## src/rtl/decode_issue_ctrl.sv

```systemverilog
// Decode-stage controller: owns the IF/ID latch, issues to EX, inserts load-use bubbles, raises illegal-instruction traps.
// Optional performance counters are built when DECODE_PERF_CNT_EN is defined.
module decode_issue_ctrl #(
  parameter int unsigned LOAD_USE_BUBBLES = 1,
  parameter int unsigned PERF_CNT_W       = 32
) (
  input  logic        clk,
  input  logic        reset,
  input  logic        if_valid,
  input  logic [31:0] if_instr,
  input  logic [31:0] if_pc,
  output logic        if_ready,
  output logic        id_valid,
  output logic [31:0] id_instr,
  output logic [31:0] id_pc,
  input  logic [4:0]  id_rs,
  input  logic [4:0]  id_rt,
  input  logic        id_uses_rs,
  input  logic        id_uses_rt,
  input  logic        id_is_illegal,
  input  logic        ex_valid,
  input  logic        ex_is_load,
  input  logic [4:0]  ex_rd,
  input  logic        ex_ready,
  output logic        issue,
  input  logic        flush,
  output logic        trap_req,
  output logic [31:0] trap_pc,
  input  logic        trap_ack
`ifdef DECODE_PERF_CNT_EN
  ,
  output logic [PERF_CNT_W-1:0] perf_issue_cnt,
  output logic [PERF_CNT_W-1:0] perf_stall_cnt
`endif
);

  localparam int unsigned CNT_W = 4;

  typedef enum logic [1:0] {RUN, STALL, TRAP} state_t;

  state_t           state;
  logic [CNT_W-1:0] stall_cnt;
  logic             hazard;
  logic             capture;

  // Load-use hazard against the load currently in EX; r0 never hazards.
  always_comb begin
    hazard = id_valid & ex_valid & ex_is_load & (ex_rd != 5'd0) &
             ((id_uses_rs & (id_rs == ex_rd)) | (id_uses_rt & (id_rt == ex_rd)));
  end

  always_comb begin
    issue    = (state == RUN) & id_valid & ~id_is_illegal & ~hazard & ex_ready & ~flush;
    if_ready = ~flush & (state == RUN) & (~id_valid | issue);
    capture  = if_valid & if_ready;
  end

  // State, stall counter, ID latch and trap registers.
  always_ff @(posedge clk) begin
    if (reset) begin
      state     <= RUN;
      stall_cnt <= '0;
      id_valid  <= 1'b0;
      id_instr  <= 32'h0000_0000;
      id_pc     <= 32'h0000_0000;
      trap_req  <= 1'b0;
      trap_pc   <= 32'h0000_0000;
    end else if (flush) begin
      state     <= RUN;
      stall_cnt <= '0;
      id_valid  <= 1'b0;
      trap_req  <= 1'b0;
    end else begin
      case (state)
        RUN: begin
          if (capture) begin
            id_valid <= 1'b1;
            id_instr <= if_instr;
            id_pc    <= if_pc;
          end else if (issue) begin
            id_valid <= 1'b0;
          end
          // A hazarding illegal instruction stalls first and traps once the hazard clears.
          if (hazard) begin
            state     <= STALL;
            stall_cnt <= CNT_W'(LOAD_USE_BUBBLES - 1);
          end else if (id_valid & id_is_illegal) begin
            state    <= TRAP;
            trap_req <= 1'b1;
            trap_pc  <= id_pc;
            id_valid <= 1'b0;
          end
        end
        STALL: begin
          if (stall_cnt == '0) begin
            state <= RUN;
          end else begin
            stall_cnt <= stall_cnt - CNT_W'(1);
          end
        end
        TRAP: begin
          if (trap_ack) begin
            trap_req <= 1'b0;
            state    <= RUN;
          end
        end
        default: state <= RUN;
      endcase
    end
  end

`ifdef DECODE_PERF_CNT_EN
  localparam logic [PERF_CNT_W-1:0] PERF_MAX = '1;

  // Saturating event counters, cleared only by reset.
  always_ff @(posedge clk) begin
    if (reset) begin
      perf_issue_cnt <= '0;
      perf_stall_cnt <= '0;
    end else begin
      if (issue && (perf_issue_cnt != PERF_MAX)) begin
        perf_issue_cnt <= perf_issue_cnt + PERF_CNT_W'(1);
      end
      if ((state == STALL) && (perf_stall_cnt != PERF_MAX)) begin
        perf_stall_cnt <= perf_stall_cnt + PERF_CNT_W'(1);
      end
    end
  end
`else
  logic unused_perf_w;
  assign unused_perf_w = 1'(PERF_CNT_W);
`endif

endmodule

```

## config.mk

```make
export PLATFORM = ihp-sg13g2
export DESIGN_NAME = decode_issue_ctrl
export DESIGN_NICKNAME = d
export VERILOG_FILES = /design/src/rtl/decode_issue_ctrl.sv
export SDC_FILE = /design/constraint.sdc
export NUM_CORES = 1
export LEC_CHECK = 0
export CORE_UTILIZATION = 45
export DETAILED_ROUTE_END_ITERATION = 10
export DONT_BUFFER_PORTS = 1
export PLACE_DENSITY = 0.61
export SYNTH_ARGS = -nofsm -noshare
export SYNTH_HDL_FRONTEND = slang
export SYNTH_SLANG_ARGS = --single-unit
```

## constraint.sdc

```tcl
create_clock -name clk -period 3.1 [get_ports clk]
set_input_delay 0.31 -clock clk [delete_from_list [all_inputs] [get_ports clk]]
set_output_delay 0.31 -clock clk [all_outputs]
set_load 0.05 [all_outputs]
```

==> results of run 1 <==
==> cell usage after synthesis <==
master | number | share of area
sg13g2_nor2b_1 | 165 | 0.16
sg13g2_and2_1 | 3 | 0.0028
sg13g2_a221oi_1 | 2 | 0.0030
sg13g2_or2_2 | 1 | 0.0011
sg13g2_buf_4 | 3 | 0.0045
sg13g2_nor2_1 | 7 | 0.0053
sg13g2_mux2_2 | 4 | 0.0083
sg13g2_nand2b_1 | 5 | 0.0047
sg13g2_a22oi_1 | 1 | 0.0011
sg13g2_buf_16 | 6 | 0.028
sg13g2_nand2_1 | 2 | 0.0015
sg13g2_buf_8 | 5 | 0.012
sg13g2_nand3_1 | 1 | 0.00094
sg13g2_tiehi | 1 | 0.00075
sg13g2_buf_1 | 20 | 0.015
sg13g2_o21ai_1 | 10 | 0.0094
sg13g2_inv_1 | 6 | 0.0034
sg13g2_or2_1 | 3 | 0.0028
sg13g2_mux2_1 | 92 | 0.17
sg13g2_nand4_1 | 1 | 0.0011
sg13g2_xor2_1 | 8 | 0.012
sg13g2_dfrbpq_1 | 104 | 0.53
sg13g2_nor3_1 | 7 | 0.0066
sg13g2_nor4_1 | 5 | 0.0056
sg13g2_nor4_2 | 2 | 0.0045
sg13g2_a21oi_1 | 6 | 0.0056
sg13g2_xnor2_1 | 2 | 0.0030
==> layout by cell type, fill, tap and decap left out <==
cell,count
sg13g2_a22oi_1,1
sg13g2_nor4_1,5
sg13g2_buf_8,1
sg13g2_nand3_1,1
sg13g2_nor4_2,2
sg13g2_mux2_1,92
sg13g2_mux2_2,4
sg13g2_and2_1,3
sg13g2_inv_1,14
sg13g2_nand2b_1,5
sg13g2_xor2_1,8
sg13g2_nor2b_1,165
sg13g2_nand4_1,1
sg13g2_xnor2_1,2
sg13g2_dfrbpq_1,104
sg13g2_buf_16,16
sg13g2_a221oi_1,2
sg13g2_nand2_1,2
sg13g2_buf_1,13
sg13g2_buf_2,4
sg13g2_nor2_1,7
sg13g2_a21oi_1,6
sg13g2_nor3_1,7
sg13g2_tiehi,104
sg13g2_o21ai_1,10
sg13g2_or2_1,3
sg13g2_or2_2,1
==> how the worst max path moves through the flow <==
stage,end,slack (ns),startpoint,cells after the start
after floorplan,if_ready,1.70,ex_rd[3],6
after global placement,id_instr[24],1.04,id_valid,5
after detailed placement,id_instr[24],0.89,id_valid,5
after CTS,id_instr[25],0.87,id_valid,5
after global routing,id_instr[5],0.74,id_valid,5
final,trap_pc[4],0.96,id_valid,5
==> registers in the layout, summed over array words and instances (netlist names) <==
register   cells
id_pc         32
state          2
id_instr      32
trap_pc       32
stall_cnt      4
id_valid       1
trap_req       1
==> layout make-up <==
type                    instances  area (um2)  share of cell area
clock buffers                  17         749              0.0698
clock inverters                 8        43.5             0.00405
inverters                       6        32.7             0.00304
multi-input cells             327        3930               0.366
flip-flops and latches        104        5090               0.474
tie cells                     104         755              0.0703
repair buffers                 17         131              0.0122
==> through the flow <==
| stage | std cells | cell area [um2] | setup slack [ns] | hold WS [ns] |
|---|---|---|---|---|
| 6_report | 583 | 10700 | 0.962 | 0.171 |
| 5_1_grt | 583 | 10700 | 0.744 | 0.145 |
| 4_1_cts | 583 | 10700 | 0.874 | 0.157 |
| 3_5_place_dp | 558 | 9950 | 0.890 | 0.288 |
| 3_3_place_gp | 558 | 9950 | 1.04 | 0.277 |
| 2_1_floorplan | 575 | 10400 | 1.70 | 0.267 |
==> routing by layer <==
metal   global-route usage  vias to the layer above  wire length, um
Metal1                   -                     1749                -
Metal2               0.183                     1436             9650
Metal3               0.115                       24             7600
Metal4                   0                        0              103
Metal5                   0                        -                0
==> report_power, final <==
part           switching (mW)  internal (mW)
logic                  0.0554         0.0825
clock network           0.395          0.780
registers              0.0905           1.87
total                   0.541           2.73
==> cell families after synthesis <==
kind of cell | Yosys count
AND/OR/NAND/NOR | 202
flip-flops | 104
multiplexers | 96
buffers and inverters | 40
AO/OA/AOI/OAI | 19
XOR/XNOR | 10
other | 1
==> results.txt, run 1 <==
- Outcome: complete, but fails checks
- Violated checks: max-fanout violations
* Buffers from clock root to sink, at most: 2
* Capturing element type of the critical path: register
- Wire length per cell: 29.8 um
* Number of maximum-capacitance constraint violations: 0
- Number of global-route vias before repair: 3,615
- From bottom edge to top edge, the die measures 181 um.
- Initial Util: 0.460
* Antenna violations before repair: 0
- Along the worst hold path, the cell count comes to 2.
* Relative slew slack: 0.813
- For the worst-skew pair, the clock arrives at the later sink with an insertion delay of 0.30 ns.
- Clock transition at the registers of the reported paths: 0.03 ns
- Reg2reg setup slack: 0.96 ns
- The area growth from synthesis to layout is 11.3%.
- Worst path max stage delay: 0.48 ns
* Post-Route Utilization: 0.512
- IR analysis of the VDD net gives a maximum drop of 2.29 mV.
- In this run the post-CTS setup repair buffer count came out at 0.
* Worst path required time: 3.28 ns
- Pin count of the biggest net entering global routing: 163
- Tap cell count: 0
- Using the TritonRoute via totals, the vias-per-cell ratio works out to 5.50.
* Total negative setup slack: 0 ns
- Multiplexer area fraction after synthesis: 0.181
- Startpoint of the most critical register-to-register path: id_valid
- The worst setup path is launched from a register.
- Xor-xnor portion of the synthesized cell area: 0.0150
* DIE WIDTH: 181 um
- In this run, post-CTS hold repair placed 0 buffers.
* Number of detailed-route iterations in the first pass: 4
- Grouping stages by cell kind, the critical path spends the most delay in buffers and inverters.
* Maximum clock skew at final layout: 0.00848 ns
- Fmax: 468 MHz
- After synthesis, the largest family of logic cells by area is simple AND/OR/NAND/NOR gates.
- Across every metal layer, demand over resource in global routing totals 0.0724.
* Hold path startpoint: trap_ack
- Terminating pin of the worst hold path: state[1]
- The number of max-fanout violations in the final report came to 1.
- Kind of critical path: register to register
* Count of buffers from port buffering: 0
- Summing internal, switching and leakage power gives 3.28 mW.
* Via count: 3,209
- Core ar.: 0.0210 mm2
* Drc violations: 0
- Part of the Yosys area used for sequential elements: 0.528
- Data arrives at the worst endpoint at 2.32 ns.
- In this run the remaining antenna-violating nets after routing total 0.
- Along the worst path, the maximum fanout reaches 8.
- Measured in cells, the most critical reg-to-reg path has a length of 5.
* Routed wire length: 17,400 um
- DIE AREA: 0.0329 mm2
- Setup repair after global routing left no endpoint under its margin.
- Standard-cell rows: 38
- Share of synthesized cell area in and, or, nand and nor gates: 0.192
- Total count of hold-check failures in the final report: 0
- NumNets Final: 667
* First-pass GRT wire length: 26,500 um
- Top Ports: 190
* CP Cell Sequence: nand4_1 > o21ai_1 > buf_1 > buf_1 > mux2_1
* # resized after CTS: 0
- In the finished design, the share of the clock period the worst path needs comes to 0.690.
- Number of warnings issued by yosys: 1
* Root buf cell: sg13g2_buf_8
* Post-route minimum period: 2.14 ns
- In this run the critical register-to-register path is captured at trap_pc[4].
- Critical path's most frequent cell: sg13g2_buf_1
- Final-layout fill cell count: 1,153
- For this design the ratio of total power to cell area is 305 mW/mm2.
* H-tree Lvls: 4
* Path category of the worst min-delay check: input pin to register
* Number of distinct standard cells referenced by the synthesized netlist: 27
* Compound-cell area share of the yosys netlist: 0.0192
- Detailed-placement wirelength estimate: 13,600 um
* Post-synthesis instance area: 0.00965 mm2
- After the first detailed-routing iteration, the DRC count stood at 231.
* Max-slew violation count: 0
* Number of diodes: 0
* Slew at the pin closest to its max-slew limit: 0.468 ns
- Number of buffers created by CTS: 17
* Flip-flop and latch count after synthesis: 104
- Averaged over all synthesized cells, the footprint is 20.4 um2.
- Setup violations remaining at the end of the flow were counted as 0.
- Final weighted congestion of routability-driven global placement: 0.542
* CP max stage cell: sg13g2_nand4_1
- Static leakage: 699 nW
- TritonCTS clock tree: built
- Fraction of layout instances using a drive strength above 1: 0.0480
- Gate count after technology mapping: 472
- CTS saw 104 sinks.
- Total grt overflow: 0
* Critical path buffer and inverter count: 2
No activity file was read; power rests on OpenSTA's default activity.
==> run 2, diff against run 1 <==
- ABC_AREA: default -> 1
- PLACE_DENSITY: 0.61 -> 0.63
- clock period: 3.1 -> 1.9 ns (I/O delays scaled with it)
==> results.txt, run 2 <==
- The initial standard-cell utilization of the core was 0.462 (was 0.460).
* Routed wire length: 20,400 um (was 17,400 um)
- The number of max-fanout violations in the final report was 1 (unchanged).
- The overall die height was 182 um (was 181 um).
* Max Fanout on Critical Path: 8 (unchanged)
- Data arrival time of the critical path: 1.83 ns (was 2.32 ns)
- Number of distinct standard cells referenced by the synthesized netlist: 22 (was 27)
- Number of maximum-capacitance constraint violations: 0 (unchanged)
- Regs by FF count: id_instr: 32 flops, id_pc: 32 flops, trap_pc: 32 flops (unchanged).
* Kind of critical path: register to register (unchanged)
- Core ar.: 0.0211 mm2 (was 0.0210 mm2)
- The predominant post-synthesis flop cell is sg13g2_dfrbpq_1 (unchanged).
* DIE WIDTH: 182 um (was 181 um)
- The number of placement rows is 38 (unchanged).
- Path category of the worst min-delay check: input pin to register (unchanged)
- NumNets Final: 893 (was 667)
- The master cell of the clock root buffer is sg13g2_buf_8 (unchanged).
- The total of endpoints with negative setup slack in the final report came to 0 (unchanged).
- The data required time of the worst path is 2.07 ns (was 3.28 ns).
- Maximum resistive drop on vdd: 2.66 mV (was 2.29 mV)
- Global-route total usage across every layer: 0.0832 (was 0.0724)
- Via count: 4,302 (was 3,209)
- The count of yosys warnings during synthesis came to 1 (unchanged).
- TritonCTS clock tree: built (unchanged)
* Library cell occupying the most area in the post-synthesis netlist: sg13g2_dfrbpq_1 (unchanged)
* Insertion delay to the later sink of the worst-skew pair: 0.29 ns (was 0.30 ns)
* Total negative setup slack: 0 ns (unchanged)
* H-tree Lvls: 4 (unchanged)
- Antenna violation net count after detailed routing: 0 (unchanged)
* Drc violations: 0 (unchanged)
- The maximum number of pins on one net before global-route repair came to 67 (was 163).
- Wire length per cell: 25.2 um (was 29.8 um)
* Detailed-placement wirelength estimate: 16,900 um (was 13,600 um)
* Total grt overflow: 0 (unchanged)
- The static power due to leakage is 660 nW (was 699 nW).
* RSZ-0062 raised after global routing: no (unchanged)
* Fmax: 604 MHz (was 468 MHz)
- Cell types with the largest area share after synthesis: sg13g2_dfrbpq_1 52%, sg13g2_nand4_1 7.1%, sg13g2_inv_1 6.4%, sg13g2_nand2b_1 6.2%, sg13g2_nor2b_1 6.1% (was sg13g2_dfrbpq_1 53%, sg13g2_mux2_1 17%, sg13g2_nor2b_1 16%, sg13g2_buf_16 2.8%, sg13g2_buf_1 1.5%).
* Post-route minimum period: 1.66 ns (was 2.14 ns)
- The most instantiated library cell after synthesis is sg13g2_inv_1 (was sg13g2_nor2b_1).
- The sink count of the clock tree was 104 (unchanged).
- The number of buffers on the longest clock path came to 2 (unchanged).
- Most common library cell in the layout ignoring fill and taps: sg13g2_inv_1 (was sg13g2_nor2b_1)
* Fraction of layout instances using a drive strength above 1: 0.0334 (was 0.0480)
- Fraction of the cycle the final worst path needs: 0.871 (was 0.690)
* Total count of hold-check failures in the final report: 0 (unchanged)
- The total power is 5.56 mW (was 3.28 mW).
- The count of input and output buffers came to 0 (unchanged).
- The average cell area after synthesis is 14.8 um2 (was 20.4 um2).
- Slew at the pin closest to its max-slew limit: 0.323 ns (was 0.468 ns)
* Tap cell count: 0 (unchanged)
- Clock transition at the registers of the reported paths: 0.03 ns (about the same)
- Outcome: complete, but fails checks (unchanged)
- Violated checks: max-fanout violations (unchanged).
* Post-synth top area share: 0.522 (was 0.528)
- Number of buffers created by CTS: 17 (unchanged)
- The number of optimization iterations in the first detailed-route pass came to 6 (was 4).
- Antenna violations before repair: 0 (unchanged)
* Maximum clock skew at final layout: 0.00504 ns (was 0.00848 ns)
* Part of the Yosys area used for sequential elements: 0.522 (was 0.528)
* Number of diodes: 0 (unchanged)
* Max-slew violation count: 0 (unchanged)
* Post-Route Utilization: 0.539 (was 0.512)
* Top Ports: 190 (unchanged)
- The initial DRC count is 203 (was 231).
- The global-route wire length before repair was 31,400 um (was 26,500 um).
- The count of state elements after synthesis is 104 (unchanged).
- Final-layout fill cell count: 1,199 (was 1,153)
- Most frequent cells after synthesis: 114 x sg13g2_inv_1, 104 x sg13g2_dfrbpq_1, 81 x sg13g2_nand2_1, 67 x sg13g2_nand2b_1, 66 x sg13g2_nor2b_1 (was 165 x sg13g2_nor2b_1, 104 x sg13g2_dfrbpq_1, 92 x sg13g2_mux2_1, 20 x sg13g2_buf_1, 10 x sg13g2_o21ai_1).
- # resized after CTS: 0 (unchanged)
- Final weighted congestion of routability-driven global placement: 0.605 (was 0.542)
* Number of global-route vias before repair: 4,455 (was 3,615)
- Commonest non-fill, non-tap cells in the layout: 122 x sg13g2_inv_1, 104 x sg13g2_dfrbpq_1, 104 x sg13g2_tiehi, 81 x sg13g2_nand2_1, 67 x sg13g2_nand2b_1 (was 165 x sg13g2_nor2b_1, 104 x sg13g2_dfrbpq_1, 104 x sg13g2_tiehi, 92 x sg13g2_mux2_1, 16 x sg13g2_buf_16)
- The number of standard cells after synthesis is 661 (was 472).
* Relative slew slack: 0.871 (was 0.813)
- Vias per Instance: 5.32 (was 5.50)
- Post-synthesis instance area: 0.00976 mm2 (was 0.00965 mm2)
- The endpoint type of the worst setup path is a register (unchanged).
- DIE AREA: 0.0332 mm2 (was 0.0329 mm2)
* Relative area change from synthesis to final layout: 16.5% (was 11.3%)
* Startpoint type of the worst setup path: register (unchanged)
* Pwr Density: 489 mW/mm2 (was 305 mW/mm2)
==> run 2: logic make-up (layout without fill, tap and decap cells) <==
| group | Yosys count | after routing | share of synthesized area |
|---|---|---|---|
| other cells | 1 | 104 | 0.000744 |
| xor+xnor | 6 | 6 | 0.00893 |
| buf+inv | 162 | 207 | 0.111 |
| compound gates | 84 | 84 | 0.0792 |
| flops | 104 | 104 | 0.522 |
| simple gates | 304 | 304 | 0.278 |
==> run 2: critical path, stage by stage, from the launching register on <==
cell             delay (ns)
sg13g2_dfrbpq_1        0.22
sg13g2_buf_1           0.30
sg13g2_nand2_1         0.16
sg13g2_inv_1           0.07
sg13g2_nand3_1         0.29
sg13g2_buf_2           0.20
sg13g2_buf_1           0.15
sg13g2_o21ai_1         0.12
sg13g2_a21oi_1         0.05
==> run 2: power breakdown <==
part           internal, mW  switching, mW  total, mW
logic                 0.157          0.172      0.329
registers              3.09          0.225       3.32
clock network          1.27          0.641       1.91
==> run 2: final timing paths <==
path,start,end,slack (ns),cells after the start
worst max-delay path,id_valid,trap_pc[26],0.24,8
worst min register to register,stall_cnt[3],stall_cnt[3],0.33,2
worst min-delay path,trap_ack,state[1],0.05,2
worst max register to register,id_valid,trap_pc[26],0.24,8
==> run 2: metrics by stage <==
step	hold WS (ns)	cell area [um2]	cells	worst slack, ns
floorplan	0.273	10500	764	0.563
global placement	0.277	10600	783	0.293
detailed placement	0.280	10600	783	0.230
CTS	0.0441	11400	809	0.252
global route	0.0356	11400	809	0.0786
finish	0.0463	11400	809	0.245
==> run 2: layout make-up <==
cell class / count / area [um2] / area share
sequential: 104 / 5090 / 0.448
multi-input combinational: 394 / 3570 / 0.314
tie: 104 / 755 / 0.0664
clock buffer: 17 / 749 / 0.0660
inverter: 115 / 628 / 0.0553
timing repair buffer: 67 / 523 / 0.0460
clock inverter: 8 / 43.5 / 0.00383
==> run 2: per-layer routing <==
layer	global-route usage	wire [um]	vias up
Metal4	0.00189	513	5
Metal3	0.134	9100	88
Metal1	-	-	2356
Metal5	0	22	-
Metal2	0.205	10800	1853
==> run 2: timing repair <==
action / in CTS / in global routing
endpoints found under the hold margin: 1 / 0
setup buffers: 0 / 0
hold buffers: 1 / 0
==> run 3, diff against run 2 <==
- CORE_UTILIZATION: 45 -> 39
- PLACE_DENSITY: 0.63 -> 0.56
==> results.txt, run 3 (same netlist as run 2, synthesis figures left out) <==
* Global-route total usage across every layer: 0.0756 (was 0.0832)
- Number of diodes: 0 (unchanged)
- The dominant delay contributor by cell family on the critical path is buffers and inverters (unchanged).
- The category of the critical setup timing path is register to primary output (was register to register).
- The maximum ir drop on the vdd rail is 3.41 mV (was 2.66 mV).
* Pins over their fanout limit: 1 (unchanged)
- Antenna violation net count after detailed routing: 0 (unchanged)
* Startpoint type of the worst setup path: register (unchanged)
- Commonest non-fill, non-tap cells in the layout: 122 x sg13g2_inv_1, 104 x sg13g2_dfrbpq_1, 104 x sg13g2_tiehi, 81 x sg13g2_nand2_1, 67 x sg13g2_nand2b_1 (unchanged).
- Root buf cell: sg13g2_buf_8 (unchanged)
* Pre-CTS setup slack: 0.225 ns (was 0.230 ns)
- The critical path data arrival time came to 1.49 ns (was 1.83 ns).
- Relative area change from synthesis to final layout: 16.3% (was 16.5%)
- Regs by FF count: id_instr: 32 flops, id_pc: 32 flops, trap_pc: 32 flops (unchanged).
* Core ar.: 0.0244 mm2 (was 0.0211 mm2)
- Number of detailed-route iterations in the first pass: 4 (was 6)
- The total of endpoints with negative setup slack in the final report is 0 (unchanged).
- Final weighted congestion of routability-driven global placement: 0.573 (was 0.605)
- The post-route clock skew is 0.00541 ns (was 0.00504 ns).
- Initial Util: 0.400 (was 0.462)
* Max-slew violation count: 0 (unchanged)
- The overall routed net length was 21,000 um (was 20,400 um).
- Critical path buffer and inverter count: 4 (unchanged)
- DIE AREA: 0.0373 mm2 (was 0.0332 mm2)
- Final worst setup slack: 0.223 ns (was 0.245 ns)
* Standard-cell rows: 41 (was 38)
* Path category of the worst min-delay check: input pin to register (unchanged)
- The I/O pin count came to 190 (unchanged).
* Via count: 4,294 (was 4,302)
* Post-Route Utilization: 0.465 (was 0.539)
- Number of global-route vias before repair: 4,525 (was 4,455)
- DIE WIDTH: 193 um (was 182 um)
- Number of maximum-capacitance constraint violations: 0 (unchanged)
- CTS Sinks: 104 (unchanged)
- Metal4 WL post-DR: 292 um (was 513 um)
* Number of DRC markers after the initial detailed-route iteration: 168 (was 203)
* Final-layout fill cell count: 1,495 (was 1,199)
- The most common cell after layout, fill and taps aside was sg13g2_inv_1 (unchanged).
- The net total in the final layout is 892 (was 893).
* Vias per Instance: 5.31 (was 5.32)
* Total negative setup slack: 0 ns (unchanged)
- Insertion delay to the later sink of the worst-skew pair: 0.30 ns (was 0.29 ns)
- Tap cell count: 0 (unchanged)
* Total count of hold-check failures in the final report: 0 (unchanged)
* Number of buffers created by CTS: 17 (unchanged)
* Post-route Metal2 wirelength: 10,900 um (was 10,800 um)
- CP Cell Sequence: nor2_1 > inv_1 > nor2_1 > buf_1 > inv_1 > a21oi_1 > buf_1 (was buf_1 > nand2_1 > inv_1 > nand3_1 > buf_2 > buf_1 > o21ai_1 > a21oi_1)
* Static leakage: 860 nW (was 660 nW)
- Vertical die dimension: 193 um (was 182 um)
* Total grt overflow: 0 (unchanged)
- Violated checks: max-fanout violations (unchanged)
- Clock transition at the registers of the reported paths: 0.03 ns (about the same)
* Post-CTS setup buffer count: 0 (unchanged)
* Pin count of the biggest net entering global routing: 67 (unchanged)
- The maximum achievable frequency was 596 MHz (was 604 MHz).
* Slew at the pin closest to its max-slew limit: 0.310 ns (was 0.323 ns)
- Post-Layout Cell Count: 808 (was 809)
- RSZ-0062 raised after global routing: no (unchanged)
- Wire length per cell: 26.0 um (was 25.2 um)
* Fraction of the cycle the final worst path needs: 0.883 (was 0.871)
- The maximum fanout along the worst path was 8 (unchanged).
* First-pass GRT wire length: 31,500 um (was 31,400 um)
* Capturing element type of the critical path: primary output (was register)
* Detailed-placement wirelength estimate: 17,300 um (was 16,900 um)
- The instance count after placement with tap cells included was 782 (was 783).
- The data required time of the worst path was 1.71 ns (was 2.07 ns).
- Fraction of layout instances using a drive strength above 1: 0.0309 (was 0.0334)
- Outcome: complete, but fails checks (unchanged).
* Relative slew slack: 0.877 (was 0.871)
- Pwr Density: 491 mW/mm2 (was 489 mW/mm2)
* Antenna violations before repair: 0 (unchanged)
- Worst path max stage delay: 0.23 ns (was 0.30 ns)
- The CTS tree is built (unchanged).
* CP max stage cell: sg13g2_buf_1 (unchanged)
- The routed wire length on Metal3 is 9800 um (was 9100 um).
- Buffers from clock root to sink, at most: 2 (unchanged)
- Total power after layout: 5.57 mW (was 5.56 mW)
- H-tree Lvls: 4 (unchanged)
* Drc violations: 0 (unchanged)
- The shortest clock period the worst path allows after layout is 1.68 ns (was 1.66 ns).
- The count of input and output buffers was 0 (unchanged).
## run 3: cell count changes in the layout (fill, tap and decap cells not counted)
cell	previous run	this run
sg13g2_buf_2	3	1
sg13g2_buf_1	60	61
## run 3: area by class of cell
cell class / count / area [um2] / area share
clock inverters: 8 / 43.5 / 0.00384
tie cells: 104 / 755 / 0.0665
multi-input cells: 394 / 3570 / 0.314
clock buffers: 17 / 749 / 0.0660
flip-flops and latches: 104 / 5090 / 0.449
repair buffers: 66 / 512 / 0.0451
inverters: 115 / 628 / 0.0553
## run 3: repair_timing
action | CTS | global route
resized for setup | 0 | 0
hold buffers | 1 | 0
endpoints found under the hold margin | 1 | 0
## run 3: path summary, 6_finish.rpt
kind	startpoint	end	slack (ns)	cells after the start
setup / recovery	state[1]	if_ready	0.22	7
hold / removal	trap_ack	state[1]	0.04	2
setup reg to reg	state[1]	id_instr[0]	0.34	9
hold reg to reg	stall_cnt[3]	stall_cnt[3]	0.33	2
## run 3: metrics by stage
step,hold WS (ns),area [um2]
after floorplan,0.273,10500
after global placement,0.279,10500
after detailed placement,0.281,10500
after CTS,0.0316,11400
after global routing,0.0340,11400
final,0.0434,11400
## run 3: power by group
| part | switching (mW) | internal, mW |
|---|---|---|
| registers | 0.226 | 3.09 |
| logic | 0.175 | 0.157 |
| clock network | 0.644 | 1.27 |
| total | 1.05 | 4.52 |
## run 3: routing by layer
metal / vias up / track usage / share of wire
Metal5: - / 0 / 0
Metal4: 0 / 0.00179 / 0.014
Metal3: 50 / 0.126 / 0.47
Metal2: 1893 / 0.179 / 0.52
Metal1: 2351 / - / -
## run 3: worst reg2reg max path, stage delays in order, from the launching register on
cell and delay, ns:
sg13g2_dfrbpq_1 0.18, sg13g2_nor2_1 0.16, sg13g2_inv_1 0.08, sg13g2_nor2_1 0.16, sg13g2_buf_1 0.19, sg13g2_buf_1 0.20, sg13g2_buf_1 0.20, sg13g2_nand4_1 0.14
sg13g2_nand2_1 0.09, sg13g2_nor2b_1 0.04
